--- config.mk ---
export PLATFORM = asap7
export DESIGN_NAME = fetch_stage
export DESIGN_NICKNAME = d
export VERILOG_FILES = /design/src/rtl/fetch_stage_pkg.sv /design/src/rtl/fetch_stage_pc_register.sv /design/src/rtl/fetch_stage.sv
export SDC_FILE = /design/constraint.sdc
export NUM_CORES = 1
export LEC_CHECK = 0
export BUFFER_PORTS_ARGS = -buffer_cell BUFx2_ASAP7_75t_R
export CORE_UTILIZATION = 31
export CORNER = WC
export CTS_CLUSTER_DIAMETER = 5
export DETAILED_ROUTE_END_ITERATION = 7
export GPL_TIMING_DRIVEN = 0
export PLACE_DENSITY = 0.59
export SYNTH_ARGS = -nofsm -noshare
export SYNTH_HDL_FRONTEND = slang
export SYNTH_HIERARCHICAL = 1
export SYNTH_MINIMUM_KEEP_SIZE = 0
export SYNTH_SLANG_ARGS = --single-unit
export TNS_END_PERCENT = 1
--- constraint.sdc ---
# times in ps, capacitances in fF
create_clock -name clk -period 880 [get_ports clk]
set_input_delay 176 -clock clk [delete_from_list [all_inputs] [get_ports clk]]
set_output_delay 176 -clock clk [all_outputs]
set_load 1 [all_outputs]
--- src/rtl/fetch_stage_pkg.sv ---
// Purpose: shared constants, types and helpers for the MIPS instruction-fetch stage.
// Latency: none; this file only declares types, constants and pure functions.
// Backpressure: none; stall/redirect priority is resolved by decode_act below.
package fetch_stage_pkg;

  localparam int          XLEN             = 32;
  localparam logic [31:0] PC_RESET_DEFAULT = 32'h0000_0000;
  // sll $0,$0,0 : the architectural no-op used as a pipeline bubble
  localparam logic [31:0] NOP_WORD         = 32'h0000_0000;
  localparam logic [31:0] PC_INCR          = 32'd4;
  localparam logic [31:0] WORD_MASK        = 32'hFFFF_FFFC;

  // What the fetch stage does on the coming edge, highest priority first
  typedef enum logic [1:0] {
    ACT_RESET    = 2'd0,
    ACT_REDIRECT = 2'd1,
    ACT_STALL    = 2'd2,
    ACT_ADVANCE  = 2'd3
  } fetch_act_e;

  // IF/ID pipeline register contents
  typedef struct packed {
    logic [XLEN-1:0] instr;
    logic [XLEN-1:0] pc_plus4;
    logic            valid;
  } ifid_t;

  // Force a byte address onto a word boundary (low two bits cleared)
  function automatic logic [XLEN-1:0] word_align(input logic [XLEN-1:0] addr);
    return addr & WORD_MASK;
  endfunction

  // Reset beats redirect beats stall beats normal advance. A redirect wins
  // over a stall because the instruction in EX is older than the stalled
  // one sitting in ID, so its control-flow change must take effect.
  function automatic fetch_act_e decode_act(input logic reset,
                                            input logic branch_taken,
                                            input logic stall);
    if (reset)             return ACT_RESET;
    else if (branch_taken) return ACT_REDIRECT;
    else if (stall)        return ACT_STALL;
    else                   return ACT_ADVANCE;
  endfunction

endpackage

--- src/rtl/fetch_stage_pc_register.sv ---
// Purpose: 32-bit program counter with sync reset, redirect load and hold enable.
// Latency: one edge from load/advance request to the new PC appearing on pc.
// Backpressure: hold=1 freezes the PC; load overrides hold; reset overrides all.
module fetch_stage_pc_register
  import fetch_stage_pkg::*;
#(
  parameter logic [31:0] RESET_VALUE = PC_RESET_DEFAULT
) (
  input  logic        clk,
  input  logic        reset,
  input  logic        hold,
  input  logic        load,
  input  logic [31:0] load_value,
  output logic [31:0] pc
);

  // Reset value is aligned too so pc[1:0] can never leave 00
  localparam logic [31:0] RESET_ALIGNED = RESET_VALUE & WORD_MASK;

  // PC update: reset > load (redirect) > hold (stall) > sequential advance
  always_ff @(posedge clk) begin
    if (reset) begin
      pc <= RESET_ALIGNED;
    end else if (load) begin
      pc <= word_align(load_value);
    end else if (!hold) begin
      pc <= pc + PC_INCR;
    end
  end

endmodule

--- src/rtl/fetch_stage.sv ---
// Purpose: MIPS IF stage - owns the PC, drives imem address, fills the IF/ID register.
// Latency: instr_in is read combinationally for pc_out; it lands in IF/ID one edge later.
// Backpressure: stall holds PC and IF/ID and counts the cycle; branch_taken flushes IF/ID and wins over stall.
module fetch_stage
  import fetch_stage_pkg::*;
#(
  parameter logic [31:0] RESET_PC  = PC_RESET_DEFAULT,
  parameter logic [31:0] NOP_INSTR = NOP_WORD,
  parameter int          CNT_WIDTH = 16
) (
  input  logic                 clk,
  input  logic                 reset,
  input  logic                 stall,
  input  logic                 branch_taken,
  input  logic [31:0]          branch_target,
  input  logic [31:0]          instr_in,
  output logic [31:0]          pc_out,
  output logic [31:0]          ifid_instr,
  output logic [31:0]          ifid_pc_plus4,
  output logic                 ifid_valid,
  output logic [CNT_WIDTH-1:0] stall_cycles
);

  localparam logic [CNT_WIDTH-1:0] CNT_MAX = {CNT_WIDTH{1'b1}};
  localparam logic [CNT_WIDTH-1:0] CNT_ONE = {{(CNT_WIDTH-1){1'b0}}, 1'b1};

  fetch_act_e           act;
  logic [31:0]          pc_plus4;
  ifid_t                ifid_q;
  logic [CNT_WIDTH-1:0] stall_cnt_q;

  // Resolve this cycle's control inputs into a single prioritised action
  always_comb begin
    act = decode_act(reset, branch_taken, stall);
  end

  // Sequential fetch address; wraps modulo 2^32 with no flag
  assign pc_plus4 = pc_out + PC_INCR;

  // The PC itself lives in its own register; its output is purely registered
  fetch_stage_pc_register #(
    .RESET_VALUE (RESET_PC)
  ) u_pc (
    .clk        (clk),
    .reset      (reset),
    .hold       (stall),
    .load       (branch_taken),
    .load_value (branch_target),
    .pc         (pc_out)
  );

  // IF/ID register: capture on advance, hold on stall, bubble on redirect/reset
  always_ff @(posedge clk) begin
    unique case (act)
      ACT_RESET, ACT_REDIRECT: begin
        ifid_q.instr    <= NOP_INSTR;
        ifid_q.pc_plus4 <= '0;
        ifid_q.valid    <= 1'b0;
      end
      ACT_ADVANCE: begin
        ifid_q.instr    <= instr_in;
        ifid_q.pc_plus4 <= pc_plus4;
        ifid_q.valid    <= 1'b1;
      end
      default: begin
        ifid_q <= ifid_q;
      end
    endcase
  end

  // Saturating count of edges on which a stall was actually honoured
  always_ff @(posedge clk) begin
    if (act == ACT_RESET) begin
      stall_cnt_q <= '0;
    end else if (act == ACT_STALL && stall_cnt_q != CNT_MAX) begin
      stall_cnt_q <= stall_cnt_q + CNT_ONE;
    end
  end

  assign ifid_instr    = ifid_q.instr;
  assign ifid_pc_plus4 = ifid_q.pc_plus4;
  assign ifid_valid    = ifid_q.valid;
  assign stall_cycles  = stall_cnt_q;

endmodule

==> results.txt, run 1 <==
- 0 antenna diodes ended up in the layout.
- Launching point of the worst reg2reg path: u_pc/pc[2]
- Broken down by cell family, the worst path's largest delay share belongs to simple AND/OR/NAND/NOR gates.
- Buffers inserted during clock tree synthesis total 9.
- After synthesis, the mean cell area works out to 0.128 um2.
* Netlist Area Pre-Place: 85.2 um2
- Counting flops and latches in the post-synthesis netlist gives 111.
- Setup violations remaining at the end of the flow were counted as 0.
- The post-route netlist has 40.2% of its cells at a drive strength greater than 1.
- Setup slack of the most critical reg-to-reg path: 337 ps
- STA puts the critical path data required time at 960 ps.
* Max Buffers Root-to-Sink: 2
- Result of the run: finished clean
- The slowest stage of the critical path belongs to the cell DFFHQNx1_ASAP7_75t_R.
- Power Density: 2250 nW/um2
- The floorplan step defined a core boundary enclosing 272 um2.
- Share of total power in sequential cells: 53.1%
- After synthesis, flip-flops and latches occupy 38.0% of the total area.
- Number of input and output port buffers inserted: 176
- VDD sags by at most 0.000994 V.
* Async set-or-reset flop fraction in the synthesized netlist: 0%
* Number of design rule violations left after detail routing: 0
- Fin. Hold Viols: 0
* Hold Path Cell Cnt: 1
* Switching pwr: 0.0621 mW
- In this run the tightest slew margin relative to its limit is 59.7%.
- Number of global-route vias before repair: 6143
- At the later pin of the worst-skew pair, clock insertion delay measures 102 ps.
- Clk sink count: 111
- Per report_power, the clock group accounts for 32.6% of the total.
- Peak per-stage delay on the critical path: 114 ps
- Top area cells in the synthesized netlist: DFFHQNx1_ASAP7_75t_R 38%, AO22x1_ASAP7_75t_R 9.9%, INVx1_ASAP7_75t_R 6.2%
- In this run the cell area measured after placement is 102 um2.
- Hold is met by 79.5 ps.
- The top cell type by area accounts for 38.0% of the synthesized area.
* Area leader, netlist: DFFHQNx1_ASAP7_75t_R
- Signed area change from the synthesized netlist to the final layout: 22.6%
* Largest net degree at the start of global routing: 20
- Period minus WS final: 543 ps
- 181 I/O pins were placed.
- Wire length on M4: 183 um
* M3 Routed Length: 1020 um
* Cell leakage power: 1300 nW
* Post-detailed-route wirelength per cell: 2.26 um
- Main synth FF type: DFFHQNx1_ASAP7_75t_R
- In this run the worst path has a maximum fanout of 10.
* Via density: 6.86
- For the worst flop-to-flop path, the logic depth is 7.
* Max Freq: 1.84 GHz
- Internal power: 0.172 mW
* Count of fill cells added during filler insertion: 1446
* Area of the die: 345 um2
* Global-route wire length before repair: 3300 um
* Detailed router's first-iteration violation count: 152
* Clock transition at the registers of the reported paths: 52 ps
- The critical path is of the flop to flop type.
- Global routing finished with a remaining overflow of 0.
- Yosys warning count: 33
* Number of buffers inserted to repair setup after CTS: 0
* Crit path buf inv count: 2
- Mapped Cells: 665
- The wire-length estimate of the detail-placed layout is 1740 um.
* Row Count: 61
* Critical Path, Cell by Cell: INVx1 -> AND5x2 -> AND3x2 -> BUFx6f -> AND4x1 -> XOR2x2 -> AO22x1
* Count of distinct cell types in the synthesized netlist: 40
- Number of max-capacitance violations reported: 0
* Final antenna-violating net count: 0
- At the end of routability-driven placement, the weighted congestion stood at 0.556.
* Switching Fraction: 26.4%
* Width of the chip: 18.6 um
* H-tree levels: 3
- For this configuration, the core starts out at a cell density of 31.3%.
* Crit. End Element: flop
- Non-Filler Cell Area, Final: 104 um2
- TritonCTS built the clock tree.
- In the final routing, the length of wire on M2 measures 900 um.
- Class of the tightest hold or removal check: flop to flop
- The final critical path takes up 61.7% of the cycle.
- Detailed routing inserted a total of 6726 vias.
- The final max-slew violation count was 0.
- Before antenna repair, the detailed router went through 4 iterations.
* Combinational share of power: 14.3%
- Global routing consumed, over all layers together, 7.56% of the routing resources.
- At the worst endpoint, the arrival time is 623 ps.
- Final routed wirelength across all metal layers: 2210 um
- Setup repair after global routing left no endpoint under its margin.
- End point of the most critical hold path: ifid_pc_plus4[16]
* Quantity of hold-fixing buffers added after cts: 0
- Final setup TNS: 0 ps
- The endpoint identified for the worst register-to-register timing path is ifid_pc_plus4[30].
- Nets: 921
* CP startpoint kind: flop
- For the final database, setup skew stands at 8.52 ps.
- Height of the die: 18.6 um
- Number of cells upsized or downsized after cts: 0
- The startpoint identified for the worst hold timing path is ifid_pc_plus4[16].
- CTS root buf: BUFx4_ASAP7_75t_R
- For the pin with the worst max-slew slack, the measured transition is 129 ps.
metrics by stage:
| stage | power (mW) | setup WS (ps) | cells | util (%) |
|---|---|---|---|---|
| CTS | 0.237 | 336 | 980 | 38.4 |
| finish | 0.235 | 337 | 980 | 38.4 |
| detailed placement | 0.164 | 294 | 964 | 37.4 |
| global route | 0.242 | 317 | 980 | 38.4 |
| global placement | 0.164 | 295 | 964 | 37.4 |
| floorplan | 0.151 | 347 | 666 | - |
worst max-delay path by stage:
stage	from	to	slack, ps	cells after the start
after detailed placement	reset	stall_cycles[15]	294	7
after floorplan	reset	stall_cycles[15]	347	6
final	u_pc/pc[2]	ifid_pc_plus4[30]	337	7
after CTS	u_pc/pc[2]	ifid_pc_plus4[30]	336	7
after global placement	reset	stall_cycles[15]	295	7
after global routing	u_pc/pc[2]	ifid_pc_plus4[30]	317	7
logic make-up after synthesis:
group | synth area share [%]
compound gates | 21.7
xor+xnor | 6.79
buf+inv | 11.6
flops | 38.0
other cells | 0.0513
simple gates | 21.9
per-layer routing:
| layer | track usage, % | part of all wire (%) | vias to the layer above |
|---|---|---|---|
| M7 | 0 | 0 | - |
| M6 | 0 | 0 | 0 |
| M5 | 2.66 | 4.8 | 0 |
| M4 | 2.06 | 8.3 | 119 |
| M3 | 14.6 | 46 | 399 |
| M2 | 17.6 | 41 | 3546 |
| M1 | - | - | 2662 |
power by group through the flow:
stage / sequential, mW / clock (mW) / combinational, mW
floorplan: 0.129 / 0 / 0.0219
global placement: 0.130 / 0 / 0.0338
detailed placement: 0.130 / 0 / 0.0338
CTS: 0.125 / 0.0780 / 0.0340
global route: 0.125 / 0.0813 / 0.0356
finish: 0.125 / 0.0767 / 0.0337
synthesized netlist by cell type, types with 15 or more instances:
library cell,count
INVx1_ASAP7_75t_R,121
DFFHQNx1_ASAP7_75t_R,111
AO22x1_ASAP7_75t_R,64
BUFx2_ASAP7_75t_R,48
AND3x1_ASAP7_75t_R,31
AND2x2_ASAP7_75t_R,27
OR3x1_ASAP7_75t_R,27
XOR2x2_ASAP7_75t_R,20
AO21x1_ASAP7_75t_R,19
NAND2x1_ASAP7_75t_R,18
OAI21x1_ASAP7_75t_R,16
OR4x1_ASAP7_75t_R,16
AO32x1_ASAP7_75t_R,15
NOR2x1_ASAP7_75t_R,15
XNOR2x2_ASAP7_75t_R,15
sequential cells by signal, summed over array words and instances (netlist names):
signal	flops
ifid_instr	32
ifid_pc_plus4	32
u_pc/pc	30
stall_cycles	16
ifid_valid	1
cell type report:
cell class / count / area [um2] / area share [%]
Clock inverter: 4 / 1.04 / 0.991
Tap cell: 122 / 3.56 / 3.41
Inverter: 121 / 5.29 / 5.07
Sequential cell: 111 / 32.4 / 31.0
Tie cell: 2 / 0.0875 / 0.0837
Buffer: 58 / 4.61 / 4.41
Multi-Input combinational cell: 374 / 42.9 / 41.1
Clock buffer: 12 / 1.76 / 1.69
Timing Repair Buffer: 176 / 12.8 / 12.3
cells in the final DEF, fill, tap and decap left out, types with 2 or more instances in the layout:
cell,n
AO22x1_ASAP7_75t_R,64
OR5x1_ASAP7_75t_R,12
AND3x2_ASAP7_75t_R,3
AO221x1_ASAP7_75t_R,6
AO32x1_ASAP7_75t_R,15
AO31x2_ASAP7_75t_R,3
AND2x2_ASAP7_75t_R,27
OAI22x1_ASAP7_75t_R,4
BUFx3_ASAP7_75t_R,5
OAI21x1_ASAP7_75t_R,16
BUFx4_ASAP7_75t_R,9
OR4x2_ASAP7_75t_R,4
BUFx2_ASAP7_75t_R,224
CKINVDCx5p33_ASAP7_75t_R,2
OR2x2_ASAP7_75t_R,5
AO21x1_ASAP7_75t_R,19
DFFHQNx1_ASAP7_75t_R,111
AND5x1_ASAP7_75t_R,7
OR3x1_ASAP7_75t_R,27
TIELOx1_ASAP7_75t_R,2
OR4x1_ASAP7_75t_R,16
INVx1_ASAP7_75t_R,121
BUFx4f_ASAP7_75t_R,2
BUFx6f_ASAP7_75t_R,3
AND3x1_ASAP7_75t_R,31
AND4x1_ASAP7_75t_R,14
XOR2x2_ASAP7_75t_R,20
OA31x2_ASAP7_75t_R,2
NAND2x1_ASAP7_75t_R,18
BUFx10_ASAP7_75t_R,2
OA21x2_ASAP7_75t_R,7
NOR3x1_ASAP7_75t_R,7
AOI21x1_ASAP7_75t_R,4
NOR2x1_ASAP7_75t_R,15
XNOR2x2_ASAP7_75t_R,15
OA211x2_ASAP7_75t_R,6
Power figures use the tool's default switching activity.
==> run 2, diff against run 1 <==
==> constraint.sdc (replaced) <==
# times in ps, capacitances in fF
create_clock -name clk -period 510 [get_ports clk]
set_input_delay 102 -clock clk [delete_from_list [all_inputs] [get_ports clk]]
set_output_delay 102 -clock clk [all_outputs]
set_load 1 [all_outputs]
==> run 2 against run 1 <==
Against the previous run: register-to-register slack worse by 320 ps; fmax is 9.4% higher; clock power is 72% higher; combinational power is 74% higher; cell count is 0.61% higher; via count is 0.54% higher; design area is 0.47% higher; sequential share of layout area is 0.15 points lower; total power is 73% higher; routed wire length hardly changed; sequential power is 72% higher; critical path depth stayed put; critical path type unchanged.
==> results.txt, run 2 (same netlist as run 1, synthesis figures left out) <==
- Highest ir drop seen on vdd: 0.00171 V (+72%)
- Skew final: 8.78 ps (+0.264 ps)
* Final Setup Violations: 0 (unchanged)
* Period minus WS final: 497 ps (-46.5 ps)
- The cell sitting at the root of the clock tree is a BUFx4_ASAP7_75t_R.
- Layout Utilization: 38.6% (+0.18 points)
* Max Freq: 2.01 GHz (+9.4%)
- The arrival time at the worst endpoint came to 577 ps (-46 ps).
* Max Buffers Root-to-Sink: 2 (unchanged)
- Number of max-capacitance violations reported: 0 (unchanged)
- Post-route fraction of the period consumed by the critical path: 97.4% (+36 points)
* Reg-to-reg critical path endpoint: ifid_pc_plus4[30]
* Launching point of the worst reg2reg path: u_pc/pc[3]
- STA classifies the critical path startpoint as a flop.
* Setup repair after global routing missed its margin: false
- The library cells used most frequently in the layout, excluding fill and tap cells, are 230 x BUFx2_ASAP7_75t_R, 117 x INVx1_ASAP7_75t_R, 111 x DFFHQNx1_ASAP7_75t_R, 64 x AO22x1_ASAP7_75t_R, 31 x AND3x1_ASAP7_75t_R.
- Relative to the synthesized area, the layout overhead comes to 23.1%.
* Gpl congestion: 0.556 (unchanged)
* Core Region: 272 um2 (unchanged)
- Count of fill cells added during filler insertion: 1449 (+0.21%)
* Footprint of the flip-flops and latches: 32.4 um2 (unchanged)
* Length of the first detailed-routing pass in iterations: 4 (unchanged)
- Final setup TNS: 0 ps (unchanged)
- Vias: 6762 (+0.54%)
- For hold timing, the worst endpoint is ifid_instr[24].
* Most common cell after layout, fill and taps aside: BUFx2_ASAP7_75t_R
- The clock latency at the later pin of the worst-skew pair came to 102 ps (about the same).
- The number of buffers created by CTS was 9 (unchanged).
- The worst hold path begins at instr_in[24].
- Worst-case headroom to the max-slew limit: 60.3% (+0.56 points)
- The reg2reg setup slack came to 13 ps (-324 ps).
* HPWL Detailed: 1740 um (unchanged)
- Clk sink count: 111 (unchanged)
- Nets: 927 (+0.65%)
* Worst Reg2Reg Path Length in Cells: 7 (unchanged)
- Initial core utilization: 31.3% (unchanged)
- The flow ran to the end, and the final reports show no timing, DRC or antenna violations.
* Fraction of layout instances using a drive strength above 1: 41.1% (+0.88 points)
- The number of instances on the worst hold path was 2 (+1).
- I/O pin cnt: 181 (unchanged)
* PnR Total Power: 0.406 mW (+73%)
- The wire length per cell was 2.24 um (-0.52%).
* Clock transition at the registers of the reported paths: 52 ps (about the same)
- The critical path in this run is classified as flop to flop.
- The final hold violation count was 0 (unchanged).
- The maximum fanout count along the critical path was 10 (unchanged).
- The floorplan die height is 18.6 um (unchanged).
- Number of input and output port buffers inserted: 176 (unchanged)
- Required time of the worst setup path: 590 ps (-370 ps)
- Power Density: 3870 nW/um2 (+72%)
- The via count of the first global-routing pass was 6154 (+0.18%).
- Pins over their slew limit: 0 (unchanged)
- The iteration-0 DRC count of the detailed router was 121 (-20%).
- Diode count: 0 (unchanged)
- Final routed wirelength across all metal layers: 2210 um (about the same)
- Combined global-route utilization of all metal layers: 7.57% (+0.014 points)
* Non-Filler Cell Area, Final: 105 um2 (+0.47%)
* Number of design rule violations left after detail routing: 0 (unchanged)
- The transition time at the pin with the least slew margin came to 127 ps (-1.80 ps).
- Area occupied by multi-input gates: 42.9 um2 (unchanged)
- Area of the die: 345 um2 (unchanged)
- Class of the tightest hold or removal check: input pin to flop
* Largest net degree at the start of global routing: 20 (unchanged)
* Total gr overflow: 0 (unchanged)
- Area post-placement: 102 um2 (unchanged)
- Row Count: 61 (unchanged)
- The post-route antenna net violation count came to 0 (unchanged).
- The first-pass GRT wire length came to 3300 um (+0.18%).
* H-tree levels: 3 (unchanged)
* Via density: 6.86 (about the same)
* Crit. End Element: flop
- Width of the chip: 18.6 um (unchanged)
* Clock tree from TritonCTS: built
- The total leakage power was 1310 nW (+0.70%).
-- run 2: changes by cell type in the layout (fill, tap and decap cells not counted) --
cell,delta
BUFx2_ASAP7_75t_R,+6
INVx1_ASAP7_75t_R,-4
INVx2_ASAP7_75t_R,+4
-- run 2: layout make-up --
type / count / area share, %
tap: 122 / 3.39
multi-input combinational: 374 / 40.9
tie: 2 / 0.0833
inverter: 121 / 5.10
timing repair buffer: 182 / 12.6
clock inverter: 4 / 0.986
sequential: 111 / 30.8
clock buffer: 12 / 1.68
buffer: 58 / 4.39
-- run 2: what timing repair did --
action / in CTS / in global routing
endpoints found under the setup margin: 13 / 6
gates resized for setup: 4 / 0
hold buffers: 0 / 0
setup buffers: 2 / 4
pin swaps: 0 / 0
-- run 2: power by group --
| group | internal [mW] | switching [mW] | leakage [nW] | total, mW |
|---|---|---|---|---|
| Combinational | 0.0298 | 0.0278 | 973 | 0.0586 |
| Sequential | 0.209 | 0.00565 | 291 | 0.215 |
| Clock | 0.0583 | 0.0741 | 40.9 | 0.132 |
| Total | 0.297 | 0.108 | 1310 | 0.406 |
-- run 2: metal layers --
metal	global-route usage [%]	share of wire, %	routed length (um)	up-vias
M1	-	-	-	2674
M2	17.7	41	899	3542
M3	14.7	46	1020	423
M4	2.06	8.3	184	123
M5	2.66	4.8	106	0
M6	0	0	0	0
M7	0	0	0	-
-- run 2: worst max-delay path by stage --
| stage | slack (ps) | to | startpoint |
|---|---|---|---|
| after floorplan | 24 | ifid_pc_plus4[30] | u_pc/pc[2] |
| after global placement | -25 | ifid_pc_plus4[30] | u_pc/pc[2] |
| after detailed placement | -25 | ifid_pc_plus4[30] | u_pc/pc[2] |
| after CTS | 4 | ifid_pc_plus4[30] | u_pc/pc[5] |
| after global routing | 2 | ifid_pc_plus4[22] | u_pc/pc[13] |
| final | 13 | ifid_pc_plus4[30] | u_pc/pc[3] |
-- run 2: metrics by stage --
step                      hold WS, ps  std cells  worst slack [ps]
final                            22.0        986              13.2
after global placement           76.6        964             -25.1
after floorplan                  74.3        666              24.2
after CTS                        17.9        982              4.39
after detailed placement         79.4        964             -25.4
after global routing             13.3        986              1.78
-- run 2: worst max-delay path, stage by stage (launching register included) --
cell and delay (ps):
DFFHQNx1_ASAP7_75t_R 111, INVx2_ASAP7_75t_R 42, AND5x2_ASAP7_75t_R 89, AND3x2_ASAP7_75t_R 74
BUFx6f_ASAP7_75t_R 42, AND4x1_ASAP7_75t_R 47, XOR2x2_ASAP7_75t_R 35, AO22x1_ASAP7_75t_R 31
==> run 3, diff against run 2 <==
--- a/config.mk
+++ b/config.mk
@@ -10,7 +10,7 @@
 export CORNER = WC
 export CTS_CLUSTER_DIAMETER = 5
 export DETAILED_ROUTE_END_ITERATION = 7
-export GPL_TIMING_DRIVEN = 0
+export GPL_TIMING_DRIVEN = 1
 export PLACE_DENSITY = 0.59
 export SYNTH_ARGS = -nofsm -noshare
 export SYNTH_HDL_FRONTEND = slang
==> run 3 against run 2 <==
Against the previous run: combinational power fell by 3%; die area did not move; critical path depth fell by 1; highest routed layer unchanged; design area fell by 2.5%; sequential power barely moved.
==> results.txt, run 3 (same netlist as run 1, synthesis figures left out) <==
- The flow ran to the end, and the final reports show no timing, DRC or antenna violations.
- The top cell types in the final layout, fill and taps aside, are 206 x BUFx2_ASAP7_75t_R, 121 x INVx1_ASAP7_75t_R, 111 x DFFHQNx1_ASAP7_75t_R, 64 x AO22x1_ASAP7_75t_R, 31 x AND3x1_ASAP7_75t_R.
- The max-capacitance violation count came to 0 (unchanged).
- The cell area after placement is 99.8 um2 (-1.8%).
* Type of the worst setup path: flop to flop
- The iteration-0 DRC count of the detailed router is 162 (+34%).
- In this run the worst hold path is classified as input pin to flop.
- The register cell area after layout was 32.4 um2 (unchanged).
* Area of the die: 345 um2 (unchanged)
- Post-route fraction of the period consumed by the critical path: 94.0% (-3.4 points)
- The routability congestion estimate from global placement was 0.544 (-2.2%).
- Length of the first detailed-routing pass in iterations: 4 (unchanged)
- I/O pin cnt: 181 (unchanged)
* Clk sink count: 111 (unchanged)
* Skew final: 8.26 ps (-0.522 ps)
- The number of nets in the layout came to 898 (-3.1%).
- Vias: 6601 (-2.4%)
- Number of global-route vias before repair: 5886 (-4.4%)
- Compared with the post-synthesis result, the final layout area differs by 20.0%.
* Setup slack of the most critical reg-to-reg path: 30 ps (+17 ps)
* Worst-case headroom to the max-slew limit: 49.8% (-10 points)
* Worst Tran Pin Value: 161 ps (+33.6 ps)
- Worst Reg2Reg Path Length in Cells: 6 (-1)
* CP startpoint kind: flop
* Final routed wirelength across all metal layers: 2120 um (-4.3%)
- The library cell used most frequently in the layout, excluding fill and tap cells, is BUFx2_ASAP7_75t_R.
- The maximum fanout count along the critical path is 17 (+7).
* Setup WS pre-CTS: 6.42 ps (+31.8 ps)
- The setup total negative slack is 0 ps (unchanged).
* Height of the die: 18.6 um (unchanged)
- Final antenna-violating net count: 0 (unchanged)
- The first-pass GRT wire length came to 3170 um (-4.1%).
- Highest ir drop seen on vdd: 0.00197 V (+16%)
- Core Region: 272 um2 (unchanged)
- The post-cts repair resize count was 0 (-4).
* HPWL Detailed: 1650 um (-5.0%)
- TritonCTS built the clock tree.
* Pins over their slew limit: 0 (unchanged)
* Fin. Hold Viols: 0 (unchanged)
* Max Freq: 2.08 GHz (+3.6%)
* Width of the chip: 18.6 um (unchanged)
- Largest net degree at the start of global routing: 45 (+130%)
* Final Setup Violations: 0 (unchanged)
* PnR Total Power: 0.413 mW (+1.7%)
- Number of input and output port buffers inserted: 176 (unchanged)
- Arrival time of the worst setup path: 558 ps (-19 ps)
- Non-Filler Cell Area, Final: 102 um2 (-2.5%)
- The total track usage was 7.25% (-0.32 points).
- Post-detailed-route wirelength per cell: 2.21 um (-1.4%)
- Fraction of layout instances using a drive strength above 1: 38.6% (-2.5 points)
- Launching point of the worst reg2reg path: u_pc/pc[5]
* Number of design rule violations left after detail routing: 0 (unchanged)
- The required time at the worst-slack endpoint was 588 ps (-2 ps).
* Reg-to-reg critical path endpoint: ifid_pc_plus4[26]
- The tree is rooted in a BUFx4_ASAP7_75t_R.
- The ratio of routed vias to standard cells was 6.90 (+0.58%).
- The worst setup slack after layout was 30.4 ps (+17.1 ps).
- Clock insertion delay at the later pin of the skew report: 101 ps (about the same)
- The maximum root-to-sink buffer count is 2 (unchanged).
* Area occupied by multi-input gates: 42.9 um2 (unchanged)
- The clock period minus worst slack is 480 ps (-17.1 ps).
- Initial core utilization: 31.3% (unchanged)
- Count of fill cells added during filler insertion: 1447 (-0.14%)
* Crit. End Element: flop
- The number of instances on the worst hold path came to 2 (unchanged).
- The number of buffers created by CTS was 9 (unchanged).
- H-tree levels: 3 (unchanged)
- Total gr overflow: 0 (unchanged)
- Cell leakage power: 1260 nW (-3.8%)
- Source of the worst hold timing path: instr_in[21]
* Setup repair after global routing missed its margin: false
- Number of buffers inserted to repair setup after CTS: 0 (-2)
- The total power divided by cell area came to 4040 nW/um2 (+4.4%).
* Diode count: 0 (unchanged)
- Row Count: 61 (unchanged)
- The CTS clock-pin slew for the worst setup and hold paths came to 50 ps (-2 ps).
- For hold timing, the worst endpoint is ifid_instr[21].
* Quantity of hold-fixing buffers added after cts: 0 (unchanged)
==> run 3: cell types whose count changed in the layout (fill, tap and decap cells not counted), sizes merged <==
cell	previous run	this run
BUF	252	224
CKINVDC	3	0
INV	122	124
==> run 3: how the worst max path moves through the flow <==
| stage | startpoint | endpoint | slack (ps) |
|---|---|---|---|
| floorplan | u_pc/pc[2] | ifid_pc_plus4[30] | 24 |
| global placement | reset | u_pc/pc[27] | 9 |
| detailed placement | reset | u_pc/pc[24] | 6 |
| CTS | u_pc/pc[5] | ifid_pc_plus4[26] | 31 |
| global route | u_pc/pc[5] | ifid_pc_plus4[22] | 19 |
| finish | u_pc/pc[5] | ifid_pc_plus4[26] | 30 |
==> run 3: final cells by class <==
cell class              count  area share [%]
multi-input cells         374            42.0
inverters                 121            5.17
clock inverters             3           0.285
clock buffers              13            2.15
flip-flops and latches    111            31.6
well taps                 122            3.48
repair buffers            211            15.2
tie cells                   2          0.0855
==> run 3: worst max-delay path, stage by stage, from the launching register on <==
cell and delay [ps]:
DFFHQNx1_ASAP7_75t_R 107, INVx1_ASAP7_75t_R 50, AND5x2_ASAP7_75t_R 70, AND3x2_ASAP7_75t_R 85, AND5x1_ASAP7_75t_R 76, XOR2x2_ASAP7_75t_R 36, AO22x1_ASAP7_75t_R 31
==> run 3: per-layer routing <==
metal / global-route usage, % / vias to the layer above / share of wire [%] / routed length, um
M2: 16.7 / 3476 / 41 / 867
M4: 2.38 / 123 / 8.6 / 183
M3: 13.7 / 385 / 45 / 953
M5: 2.86 / 0 / 5.3 / 112
M6: 0 / 0 / 0 / 0
M7: 0 / - / 0 / 0
M1: - / 2617 / - / -
==> run 3: report_power, final <==
group	internal [mW]	leakage, nW	switching, mW	total, mW
combinational	0.0281	917	0.0278	0.0567
clock	0.0716	48.1	0.0706	0.142
sequential	0.209	291	0.00471	0.214
==> run 3: per-stage QoR <==
stage / util, % / instances / hold slack [ps]
6_report: 37.6 / 957 / 24.9
5_1_grt: 37.6 / 957 / 13.8
4_1_cts: 37.6 / 957 / 19.1
3_5_place_dp: 36.7 / 941 / 77.2
3_3_place_gp: 36.7 / 941 / 76.8
2_1_floorplan: - / 666 / 74.3
